**src/rtl/fifo_word_packer.sv**
```systemverilog
// Pops bytes from a byte FIFO and packs LANES of them (little-endian by arrival)
// into one word on a valid/ready output; flush emits a partial word with a keep mask.

module fifo_word_packer_lane #(
  parameter int WIDTH = 8
) (
  input  logic             clk,
  input  logic             rst,
  input  logic             we,
  input  logic             clr,
  input  logic [WIDTH-1:0] d,
  output logic [WIDTH-1:0] q
);
  always_ff @(posedge clk or posedge rst) begin
    if (rst)      q <= '0;
    else if (we)  q <= d;
    else if (clr) q <= '0;
  end
endmodule

module fifo_word_packer #(
  parameter int WIDTH = 8,
  parameter int LANES = 4
) (
  input  logic                   clk,
  input  logic                   rst,
  input  logic                   fifo_empty,
  output logic                   fifo_rd_en,
  input  logic [WIDTH-1:0]       fifo_rdata,
  input  logic                   flush,
  output logic                   out_valid,
  input  logic                   out_ready,
  output logic [WIDTH*LANES-1:0] out_data,
  output logic [LANES-1:0]       out_keep,
  output logic                   busy
);
  localparam int CW = $clog2(LANES + 1);

  logic [CW-1:0]                cnt;
  logic                         inflight;
  logic                         flush_pend;
  logic [LANES-1:0][WIDTH-1:0]  asm_q;
  logic [LANES-1:0][WIDTH-1:0]  out_word;
  logic [LANES-1:0]             keep_next;
  logic [LANES-1:0]             lane_we;
  logic [CW:0]                  occ;
  logic                         capture;
  logic                         slot_free;
  logic                         do_full;
  logic                         do_part;
  logic                         xfer;
  logic                         pend_clr;

  // Bytes already assembled plus the one still crossing the FIFO read latency.
  assign occ        = {1'b0, cnt} + {{CW{1'b0}}, inflight};
  assign fifo_rd_en = !rst && !fifo_empty && !flush_pend && (occ < (CW+1)'(LANES));

  assign capture   = inflight;
  assign slot_free = !out_valid || out_ready;
  assign do_full   = !inflight && slot_free && (cnt == CW'(LANES));
  assign do_part   = !inflight && slot_free && flush_pend &&
                     (cnt != '0) && (cnt != CW'(LANES));
  assign xfer      = do_full || do_part;
  // A flush with nothing assembled and nothing landing simply retires.
  assign pend_clr  = xfer || (!inflight && (cnt == '0));

  for (genvar k = 0; k < LANES; k++) begin : g_lane
    assign lane_we[k]   = capture && (cnt == CW'(k));
    assign keep_next[k] = (CW'(k) < cnt);
    assign out_word[k]  = keep_next[k] ? asm_q[k] : '0;

    fifo_word_packer_lane #(.WIDTH(WIDTH)) u_lane (
      .clk (clk),
      .rst (rst),
      .we  (lane_we[k]),
      .clr (xfer),
      .d   (fifo_rdata),
      .q   (asm_q[k])
    );
  end

  always_ff @(posedge clk or posedge rst) begin
    if (rst) begin
      cnt        <= '0;
      inflight   <= 1'b0;
      flush_pend <= 1'b0;
      out_valid  <= 1'b0;
      out_data   <= '0;
      out_keep   <= '0;
    end else begin
      inflight <= fifo_rd_en;

      if (capture)   cnt <= cnt + CW'(1);
      else if (xfer) cnt <= '0;

      if (flush_pend) begin
        if (pend_clr) flush_pend <= 1'b0;
      end else if (flush) begin
        flush_pend <= 1'b1;
      end

      if (xfer) begin
        out_valid <= 1'b1;
        out_data  <= out_word;
        out_keep  <= keep_next;
      end else if (out_ready) begin
        out_valid <= 1'b0;
      end
    end
  end

  assign busy = inflight || (cnt != '0) || flush_pend || out_valid;

endmodule
```
**config.mk**
```make
export PLATFORM = asap7
export DESIGN_NAME = fifo_word_packer
export DESIGN_NICKNAME = d
export VERILOG_FILES = /design/src/rtl/fifo_word_packer.sv
export SDC_FILE = /design/constraint.sdc
export NUM_CORES = 1
export LEC_CHECK = 0
export BUFFER_PORTS_ARGS = -buffer_cell BUFx2_ASAP7_75t_R
export CELL_PAD_IN_SITES_DETAIL_PLACEMENT = 0
export CELL_PAD_IN_SITES_GLOBAL_PLACEMENT = 1
export CORE_MARGIN = 2.5
export CORE_UTILIZATION = 31
export CORNER = TC
export DETAILED_ROUTE_END_ITERATION = 7
export PLACE_DENSITY_LB_ADDON = 0.1
export SLEW_MARGIN = 20
export SYNTH_ARGS = -nofsm -noshare
export SYNTH_HDL_FRONTEND = slang
export SYNTH_SLANG_ARGS = --single-unit
```
**constraint.sdc**
```tcl
# times in ps, capacitances in fF
create_clock -name clk -period 945 [get_ports clk]
set_clock_uncertainty 10 [all_clocks]
set_input_delay 47.25 -clock clk [delete_from_list [all_inputs] [get_ports clk]]
set_output_delay 47.25 -clock clk [all_outputs]
set_load 0.5 [all_outputs]
```
==> results of run 1 <==
## cells by family after synthesis
logic type / Yosys count / synth area share, %
buffers and inverters: 68 / 9.52
AND/OR/NAND/NOR: 58 / 10.8
XOR/XNOR: 1 / 0.332
other: 1 / 0.0904
AO/OA/AOI/OAI: 78 / 21.2
flip-flops: 74 / 58.0
## through the flow
stage / total power, W / worst slack (ps) / hold WS (ps) / util, %
after floorplan: 0.000234 / 541 / 41.5 / -
after global placement: 0.000245 / 538 / 46.1 / 36.8
after detailed placement: 0.000245 / 534 / 45.9 / 36.8
after CTS: 0.000314 / 531 / 1.32 / 38.4
after global routing: 0.000329 / 510 / 0.0351 / 38.7
final: 0.000313 / 525 / 2.52 / 38.7
## synth_stat cells (5+ instances only)
master | count | area, um^2
NOR2x1 | 32 | 2.80
AO22x1 | 18 | 2.36
NAND2x1 | 11 | 0.962
DFFASRHQNx1 | 74 | 28.1
BUFx3 | 9 | 0.787
OA21x2 | 9 | 0.919
BUFx6f | 9 | 1.31
AO22x2 | 14 | 2.04
OAI22x1 | 24 | 3.50
INVx1 | 44 | 1.92
AO21x1 | 5 | 0.437
## sequential cells by signal, indices dropped and copies added (netlist names)
name / cells
capture: 1
cnt: 3
flush_pend: 1
g_lane.u_lane.q: 32
out_data: 32
out_keep: 4
out_valid: 1
## what timing repair did
action / 4_1_cts / 5_1_grt
endpoints found under the hold margin: 32 / 2
hold buffers: 8 / 1
gates resized for setup: 0 / 0
setup buffers: 0 / 0
## worst max-delay path, cell delays in order (launching register included)
cell	delay (ps)
DFFASRHQNx1	93
NAND2x1	36
AOI211x1	103
BUFx3	87
NAND2x1	27
OA21x2	25
## area by class of cell
cell class | count | share of cell area [%]
Timing Repair Buffer | 64 | 8.29
Multi-Input combinational cell | 137 | 26.9
Tie cell | 74 | 5.55
Inverter | 46 | 3.52
Clock buffer | 15 | 3.22
Tap cell | 90 | 4.50
Sequential cell | 74 | 48.1
## layout by cell type, fill, tap and decap left out, types with 2 or more instances in the layout
| cell | Yosys | layout |
|---|---|---|
| DFFASRHQNx1 | 74 | 74 |
| AO22x1 | 18 | 18 |
| BUFx3 | 9 | 2 |
| INVx2 | 2 | 3 |
| BUFx10 | 0 | 4 |
| BUFx2 | 0 | 62 |
| AND3x1 | 2 | 2 |
| OAI21x1 | 4 | 4 |
| OAI22x1 | 24 | 24 |
| AND4x1 | 4 | 4 |
| TIEHIx1 | 1 | 74 |
| AO22x2 | 14 | 14 |
| BUFx4 | 0 | 9 |
| OR2x2 | 4 | 4 |
| BUFx6f | 9 | 2 |
| OA21x2 | 9 | 9 |
| NAND2x1 | 11 | 11 |
| AND2x2 | 2 | 2 |
| INVx1 | 44 | 43 |
| NOR2x1 | 32 | 32 |
| AO21x1 | 5 | 5 |
## routing by layer
metal	vias to the layer above	GRT usage (%)
M3	109	7.40
M2	1697	9.65
M7	-	0
M6	0	0
M5	0	1.89
M1	1103	-
M4	45	1.97
## power groups by stage
stage          logic, W  registers (W)  clock network [W]
3_5_place_dp   0.000116       0.000130                  0
3_3_place_gp   0.000116       0.000130                  0
2_1_floorplan  0.000109       0.000125                  0
5_1_grt        0.000127       0.000129          0.0000727
6_report       0.000118       0.000127          0.0000679
4_1_cts        0.000117       0.000128          0.0000696
## worst max path at each step
stage	startpoint	end	cells past startpoint
floorplan	rst	fifo_rd_en	2
global placement	cnt[0]	out_data[1]	5
detailed placement	cnt[0]	out_data[1]	5
CTS	cnt[0]	out_data[2]	5
global route	cnt[0]	out_data[2]	5
finish	cnt[0]	out_data[2]	5
==> impl_metrics.py, run 1 <==
metrics = {
    "power_and_ir_drop": {
        "pwr-share-seq_pct": 40.6,
        "power_switching_w": 0.000117,
        "ir_drop_v": 0.00103,
        "p_leak_nw": 36.3,
        "clkPwrFrac_pct": 21.7,
        "p_int_w": 0.000196,
        "pwr_density_cell_mw_per_mm2": 5370,
        "p_sw_share_pct": 37.3,
        "p_comb_share_pct": 37.7,
    },
    "clock_network": {
        "cts_inserted_buffers": 9,
        "clk_pin_slew_worst_paths_ps": 23,
        "cts_tree": "done",
        "cts_max_level": 3,
        "clock_latency_ps": 63,
        "root_buffer": "BUFx4",
        "clk_path_buf_depth": 2,
        "cts.sinks": 74,
    },
    "die": {
        "die-width_um": 17.5,
        "pin_count": 52,
        "rows": 45,
        "die-area_um2": 306,
        "core_region_area_um2": 151,
        "fp.dieH_um": 17.5,
        "start_util_pct": 32.1,
    },
    "routing": {
        "drc": 0,
        "wl_m2_um": 446,
        "drt-pass1-iter-count": 4,
        "wirelength_mm": 1.03,
        "wire_per_inst_um": 2.07,
        "wl_m3_um": 461,
        "num_vias": 2954,
        "viasPerCell": 5.91,
        "wl_m4_um": 75,
        "drt_iter0_drc": 50,
        "top_layer": "M5",
        "ant_nets": 0,
    },
    "timing": {
        "setup_viol": 0,
        "rsz0062_at_grt": "no",
        "fmaxAchievable_mhz": 2380,
        "min_period_ps": 420,
        "relSlewSlack_pct": 33.7,
        "drv_slew": 0,
        "setup_tns_ps": 0,
        "finalCritPeriodShare_pct": 44.5,
        "final_hold_viol_count": 0,
        "worstMarginPinSlew_ps": 212,
    },
    "setup_path": {
        "critPathKind": "reg2reg",
        "critPathMaxFanout": 30,
        "critical_path_arrival_ps": 456,
        "critPathCaptureType": "flip-flop",
        "cp.required_ps": 981,
        "r2r_cells": 5,
        "critPathLaunchType": "flip-flop",
        "r2r_end": "out_data[2]",
        "worst_r2r_startpoint": "cnt[0]",
        "ff2ff_setup_slack_ps": 525,
    },
    "synthesis": {
        "ys_dominant_reg_cell": "DFFASRHQNx1",
        "synth_seq_cells": 74,
        "synth_cells": 280,
        "synthDistinctLibCells": 27,
        "synth_warnings": 1,
        "async_flop_share_pct": 100,
        "syn_area_um2": 48.4,
        "synth.avg_cell_area_um2": 0.173,
        "yosysSeqAreaShare_pct": 58.0,
    },
    "cells_and_area": {
        "nNetsFinal": 419,
        "instances_no_fill": 500,
        "regArea_um2": 28.1,
        "layout-drive-gt1-share_pct": 28.0,
        "diodes": 0,
        "fillers": 775,
        "area_delta_synth_final_pct": 20.6,
        "multiInputGateArea_um2": 15.7,
        "stdcell_area_um2": 58.4,
    },
    "global_routing": {
        "grt_overflow": 0,
        "track_usage_pct": 4.24,
        "grt_pass1_wl_mm": 1.60,
        "grt_max_degree": 56,
        "grt_pass1_vias": 2700,
    },
    "placement": {
        "gp_congestion": 0.510,
        "placed_area_um2": 55.5,
        "port_buffers": 51,
        "hpwl_um": 698,
        "dp.cells": 474,
    },
    "hold_path": {
        "hold_path_class": "in2reg",
        "min_from": "fifo_rdata[4]",
        "holdPathStages": 2,
        "hold_end": "g_lane[1].u_lane.q[4]",
    },
    "flow_run": {
        "cap_violations": 0,
    },
    "run_status": {
        "outcome": "complete, no violations",
    },
}
(Power assumes the default switching activity.)
==> run 2, diff against run 1 <==
==> constraint.sdc (replaced) <==
# times in ps, capacitances in fF
create_clock -name clk -period 440 [get_ports clk]
set_clock_uncertainty 10 [all_clocks]
set_input_delay 22 -clock clk [delete_from_list [all_inputs] [get_ports clk]]
set_output_delay 22 -clock clk [all_outputs]
set_load 0.5 [all_outputs]
==> run 2 against run 1 <==
Against the previous run: critical path depth stayed put; die area unchanged; power is 120% higher; hold slack better by 4.2 ps; final area increased by 2.3%; register-to-register slack worse by 390 ps; sequential cell count stayed put; count of clock-buffer cells in the layout did not move.
==> impl_metrics.py, run 2 (same netlist as run 1, synthesis figures left out) <==
metrics = {
    "power_and_ir_drop": {
        "pwr_density_cell_mw_per_mm2": 11300,
        "ir_drop_v": 0.00274,
        "p_leak_nw": 37.5,
    },
    "cells_and_area": {
        "area_delta_synth_final_pct": 23.4,
        "layout_common_cells": "BUFx2, DFFASRHQNx1, TIEHIx1",
        "stdcell_area_um2": 59.7,
        "layout_commonest_cell": "BUFx2",
        "nNetsFinal": 437,
        "layout-drive-gt1-share_pct": 31.1,
        "largestRegisters": "g_lane.u_lane.q (32), out_data (32), out_keep (4)",
        "diodes": 0,
    },
    "timing": {
        "worstMarginPinSlew_ps": 149,
        "finalCritPeriodShare_pct": 69.5,
        "final_hold_viol_count": 0,
        "fmaxAchievable_mhz": 3270,
        "drv_slew": 0,
        "setup_viol": 0,
        "relSlewSlack_pct": 53.4,
        "min_period_ps": 306,
        "rsz0062_at_grt": "no",
        "setup_tns_ps": 0,
        "whs_ps": 6.71,
    },
    "setup_path": {
        "crit_path_max_incr_delay_ps": 93,
        "crit_top_cell": "NAND2x1",
        "critical_path_arrival_ps": 342,
        "path_cells": "NAND2x1 > AOI211x1 > BUFx3 > NAND2x1 > OA21x2",
        "critPathCaptureType": "flip-flop",
        "cp.required_ps": 476,
        "crit_buf_inv": 1,
        "cpMaxStageDelayCell": "DFFASRHQNx1",
        "critical_path.top_delay_family": "flip-flops",
        "critPathKind": "reg2reg",
        "critPathLaunchType": "flip-flop",
        "critPathMaxFanout": 26,
    },
    "run_status": {
        "outcome": "complete, no violations",
    },
    "placement": {
        "gp_congestion": 0.513,
        "placed_area_um2": 55.8,
        "hpwl_um": 696,
        "port_buffers": 51,
    },
    "clock_network": {
        "cts_tree": "done",
        "clk_path_buf_depth": 2,
        "root_buffer": "BUFx4",
        "clock_latency_ps": 64,
        "cts_resized": 0,
        "clk_pin_slew_worst_paths_ps": 23,
        "cts_inserted_buffers": 9,
        "cts_max_level": 3,
        "cts.sinks": 74,
    },
    "die": {
        "rows": 45,
        "start_util_pct": 32.1,
        "die-area_um2": 306,
        "die-width_um": 17.5,
        "core_region_area_um2": 151,
        "pin_count": 52,
        "fp.dieH_um": 17.5,
    },
    "routing": {
        "drt_iter0_drc": 51,
        "drc": 0,
        "wirelength_mm": 1.04,
        "drt-pass1-iter-count": 4,
        "num_vias": 3139,
        "wire_per_inst_um": 2.01,
        "viasPerCell": 6.06,
        "ant_nets": 0,
    },
    "global_routing": {
        "grt_pass1_vias": 2850,
        "grt_pass1_wl_mm": 1.64,
        "grt_max_degree": 75,
        "track_usage_pct": 4.33,
        "grt_overflow": 0,
    },
    "hold_path": {
        "hold_path_class": "in2reg",
    },
    "flow_run": {
        "cap_violations": 0,
    },
}
## run 2: final cells by class
type                       instances  area (um^2)
inverter                          46         2.06
clock buffer                      15         1.95
tie                               74         3.24
tap                               90         2.62
timing repair buffer              82         6.09
sequential                        74         28.1
fill                             781         91.2
multi-input combinational        137         15.7
## run 2: what timing repair did
item                                   4_1_cts  5_1_grt
setup buffers                                0        0
hold buffers                                26        1
endpoints found under the hold margin      109        8
## run 2: layer usage
metal / routed length, um / track usage (%) / up-vias
M6: 0 / 0 / 0
M2: 441 / 9.96 / 1794
M1: - / - / 1139
M7: 0 / 0 / -
M4: 96 / 1.89 / 41
M5: 51 / 1.97 / 0
M3: 450 / 7.52 / 165
## run 2: final timing paths
| check | start | end | slack (ps) | cells after the start |
|---|---|---|---|---|
| worst max-delay path | cnt[0] | out_data[7] | 134 | 5 |
| max in group asynchronous | rst | g_lane[0].u_lane.q[2] | 353 | 5 |
| worst min register to register | out_keep[0] | out_keep[0] | 46 | 1 |
| min in group asynchronous | rst | out_keep[3] | 13 | 5 |
| worst max register to register | cnt[0] | out_data[7] | 134 | 5 |
| worst min-delay path | out_ready | out_valid | 7 | 5 |
## run 2: per-stage QoR
stage | total power [W] | utilization [%] | cells | setup slack (ps)
after floorplan | 0.000502 | - | 353 | 82.3
after global placement | 0.000529 | 37.0 | 476 | 149
after detailed placement | 0.000530 | 37.0 | 476 | 146
after CTS | 0.000685 | 39.5 | 517 | 140
after global routing | 0.000709 | 39.6 | 518 | 125
final | 0.000676 | 39.6 | 518 | 134
## run 2: tightest hold or removal path: stages
cell	delay (ps)
BUFx2	13
BUFx2	18
BUFx2	17
OR2x2	18
NAND2x1	9
## run 2: where the power goes
| group | total, W | internal (W) | switching, W |
|---|---|---|---|
| registers | 0.000274 | 0.000226 | 0.0000476 |
| clock network | 0.000149 | 0.0000824 | 0.0000670 |
| logic | 0.000253 | 0.000115 | 0.000138 |
| total | 0.000676 | 0.000424 | 0.000253 |
==> run 3, diff against run 2 <==
==> constraint.sdc (replaced) <==
# times in ps, capacitances in fF
create_clock -name clk -period 300 [get_ports clk]
set_clock_uncertainty 10 [all_clocks]
set_input_delay 15 -clock clk [delete_from_list [all_inputs] [get_ports clk]]
set_output_delay 15 -clock clk [all_outputs]
set_load 0.5 [all_outputs]
==> run 3 against run 2 <==
Against the previous run: die area unchanged; routed wire length up 1.7%; hold slack worse by 2.7 ps; register-to-register slack worse by 110 ps; global-route usage about the same; setup slack worse by 120 ps; final cell count up 3.1%; critical path depth down 1; sequential power up 44%; first-iteration DRC count up 41%; power up 48%.
==> impl_metrics.py, run 3 (same netlist as run 1, synthesis figures left out) <==
metrics = {
    "run_status": {
        "outcome": "complete, no violations",
    },
    "routing": {
        "drc": 0,
        "viasPerCell": 5.86,
        "wire_per_inst_um": 1.98,
        "drt-pass1-iter-count": 3,
        "drt_iter0_drc": 72,
        "wirelength_mm": 1.06,
        "num_vias": 3127,
        "ant_nets": 0,
    },
    "setup_path": {
        "critPathCaptureType": "output port",
        "critPathKind": "reg2out",
        "critical_path_arrival_ps": 264,
        "crit_buf_inv": 2,
        "worst_r2r_startpoint": "cnt[2]",
        "critical_path.top_delay_family": "simple AND/OR/NAND/NOR gates",
        "cp.required_ps": 275,
        "critPathMaxFanout": 8,
        "r2r_cells": 5,
        "cpMaxStageDelayCell": "DFFASRHQNx1",
        "path_cells": "BUFx3 > OR3x2 > AND5x1 > BUFx2",
        "crit_path_max_incr_delay_ps": 70,
        "r2r_end": "g_lane[1].u_lane.q[7]",
        "critical_path_depth": 4,
        "critPathLaunchType": "flip-flop",
        "ff2ff_setup_slack_ps": 25,
    },
    "die": {
        "die-width_um": 17.5,
        "rows": 45,
        "die-area_um2": 306,
        "pin_count": 52,
        "start_util_pct": 32.1,
        "fp.dieH_um": 17.5,
        "core_region_area_um2": 151,
    },
    "timing": {
        "drv_slew": 0,
        "setup_tns_ps": 0,
        "min_period_ps": 289,
        "worstMarginPinSlew_ps": 148,
        "finalCritPeriodShare_pct": 96.3,
        "rsz0062_at_grt": "no",
        "relSlewSlack_pct": 53.7,
        "fmaxAchievable_mhz": 3460,
        "setup_viol": 0,
        "final_hold_viol_count": 0,
    },
    "global_routing": {
        "grt_overflow": 0,
        "grt_pass1_wl_mm": 1.65,
        "grt_max_degree": 75,
        "grt_pass1_vias": 2896,
        "track_usage_pct": 4.34,
    },
    "clock_network": {
        "cts_max_level": 3,
        "clk_pin_slew_worst_paths_ps": 23,
        "cts.sinks": 74,
        "clk_path_buf_depth": 2,
        "cts_tree": "done",
        "cts_inserted_buffers": 9,
        "clock_latency_ps": 63,
        "root_buffer": "BUFx4",
    },
    "placement": {
        "port_buffers": 51,
        "gp_congestion": 0.518,
        "hpwl_um": 728,
        "dp.cells": 484,
        "placed_area_um2": 56.6,
    },
    "hold_path": {
        "holdPathStages": 4,
        "hold_end": "g_lane[3].u_lane.q[6]",
        "hold_path_class": "in2reg",
        "min_from": "fifo_rdata[6]",
    },
    "power_and_ir_drop": {
        "ir_drop_v": 0.00532,
        "pwr_density_cell_mw_per_mm2": 16400,
        "p_leak_nw": 39.5,
        "power_w": 0.00100,
    },
    "cells_and_area": {
        "diodes": 0,
        "area_delta_synth_final_pct": 25.9,
        "layout-drive-gt1-share_pct": 33.6,
        "stdcell_area_um2": 60.9,
        "nNetsFinal": 452,
        "layout_common_cells": "BUFx2, DFFASRHQNx1, TIEHIx1",
        "layout_commonest_cell": "BUFx2",
        "instances_no_fill": 534,
        "largestRegisters": "g_lane.u_lane.q (32), out_data (32), out_keep (4)",
    },
    "flow_run": {
        "cap_violations": 0,
    },
}
## run 3: timing repair
item / 4_1_cts / 5_1_grt
hold buffers: 29 / 4
resized for setup: 0 / 0
setup endpoints to repair: 0 / 1
setup buffers: 0 / 1
hold endpoints to repair: 109 / 17
## run 3: per-layer routing
layer	up-vias	wire, um	part of all wire [%]	GRT usage (%)
M1	1170	-	-	-
M3	132	474	45	7.81
M6	0	0	0	0
M4	43	91	8.6	1.90
M5	0	53	5.0	1.88
M2	1782	439	41	9.72
M7	-	0	0	0
## run 3: final cells by class
cell class	count	area [um^2]
multi-input combinational	137	15.7
fill	792	90.0
sequential	74	28.1
tap	90	2.62
inverter	46	2.06
clock inverter	1	0.0729
timing repair buffer	97	7.49
tie	74	3.24
clock buffer	15	1.69
## run 3: worst register-to-register path, delay by kind of cell (launching register included)
family / cells / stage delay (ps)
AOI/OAI and AO/OA: 2 / 87
buffers and inverters: 2 / 51
DFF: 1 / 87
and+or+nand+nor: 1 / 37
## run 3: worst max path at each step
stage / slack, ps / startpoint / to
final: 11 / cnt[0] / fifo_rd_en
after global routing: 0.01 / cnt[0] / fifo_rd_en
after CTS: 3 / cnt[1] / fifo_rd_en
after detailed placement: 37 / cnt[2] / out_data[7]
after global placement: 41 / cnt[2] / out_data[7]
after floorplan: 59 / capture / out_data[16]
## run 3: metrics by stage
step / util [%] / hold slack (ps) / worst slack, ps
final: 40.4 / 4.00 / 11.2
after global routing: 40.4 / 0.133 / 0.0126
after CTS: 40.1 / 0.176 / 2.92
after detailed placement: 37.5 / 27.4 / 37.2
after global placement: 37.5 / 27.3 / 40.8
after floorplan: - / 9.22 / 58.6
## run 3: power by group
group,switching (W),leakage [nW],total (W),internal [W]
Sequential,0.0000633,11.1,0.000395,0.000332
Clock,0.0000985,2.14,0.000199,0.000101
Combinational,0.000216,26.3,0.000406,0.000190
Total,0.000378,39.5,0.00100,0.000623
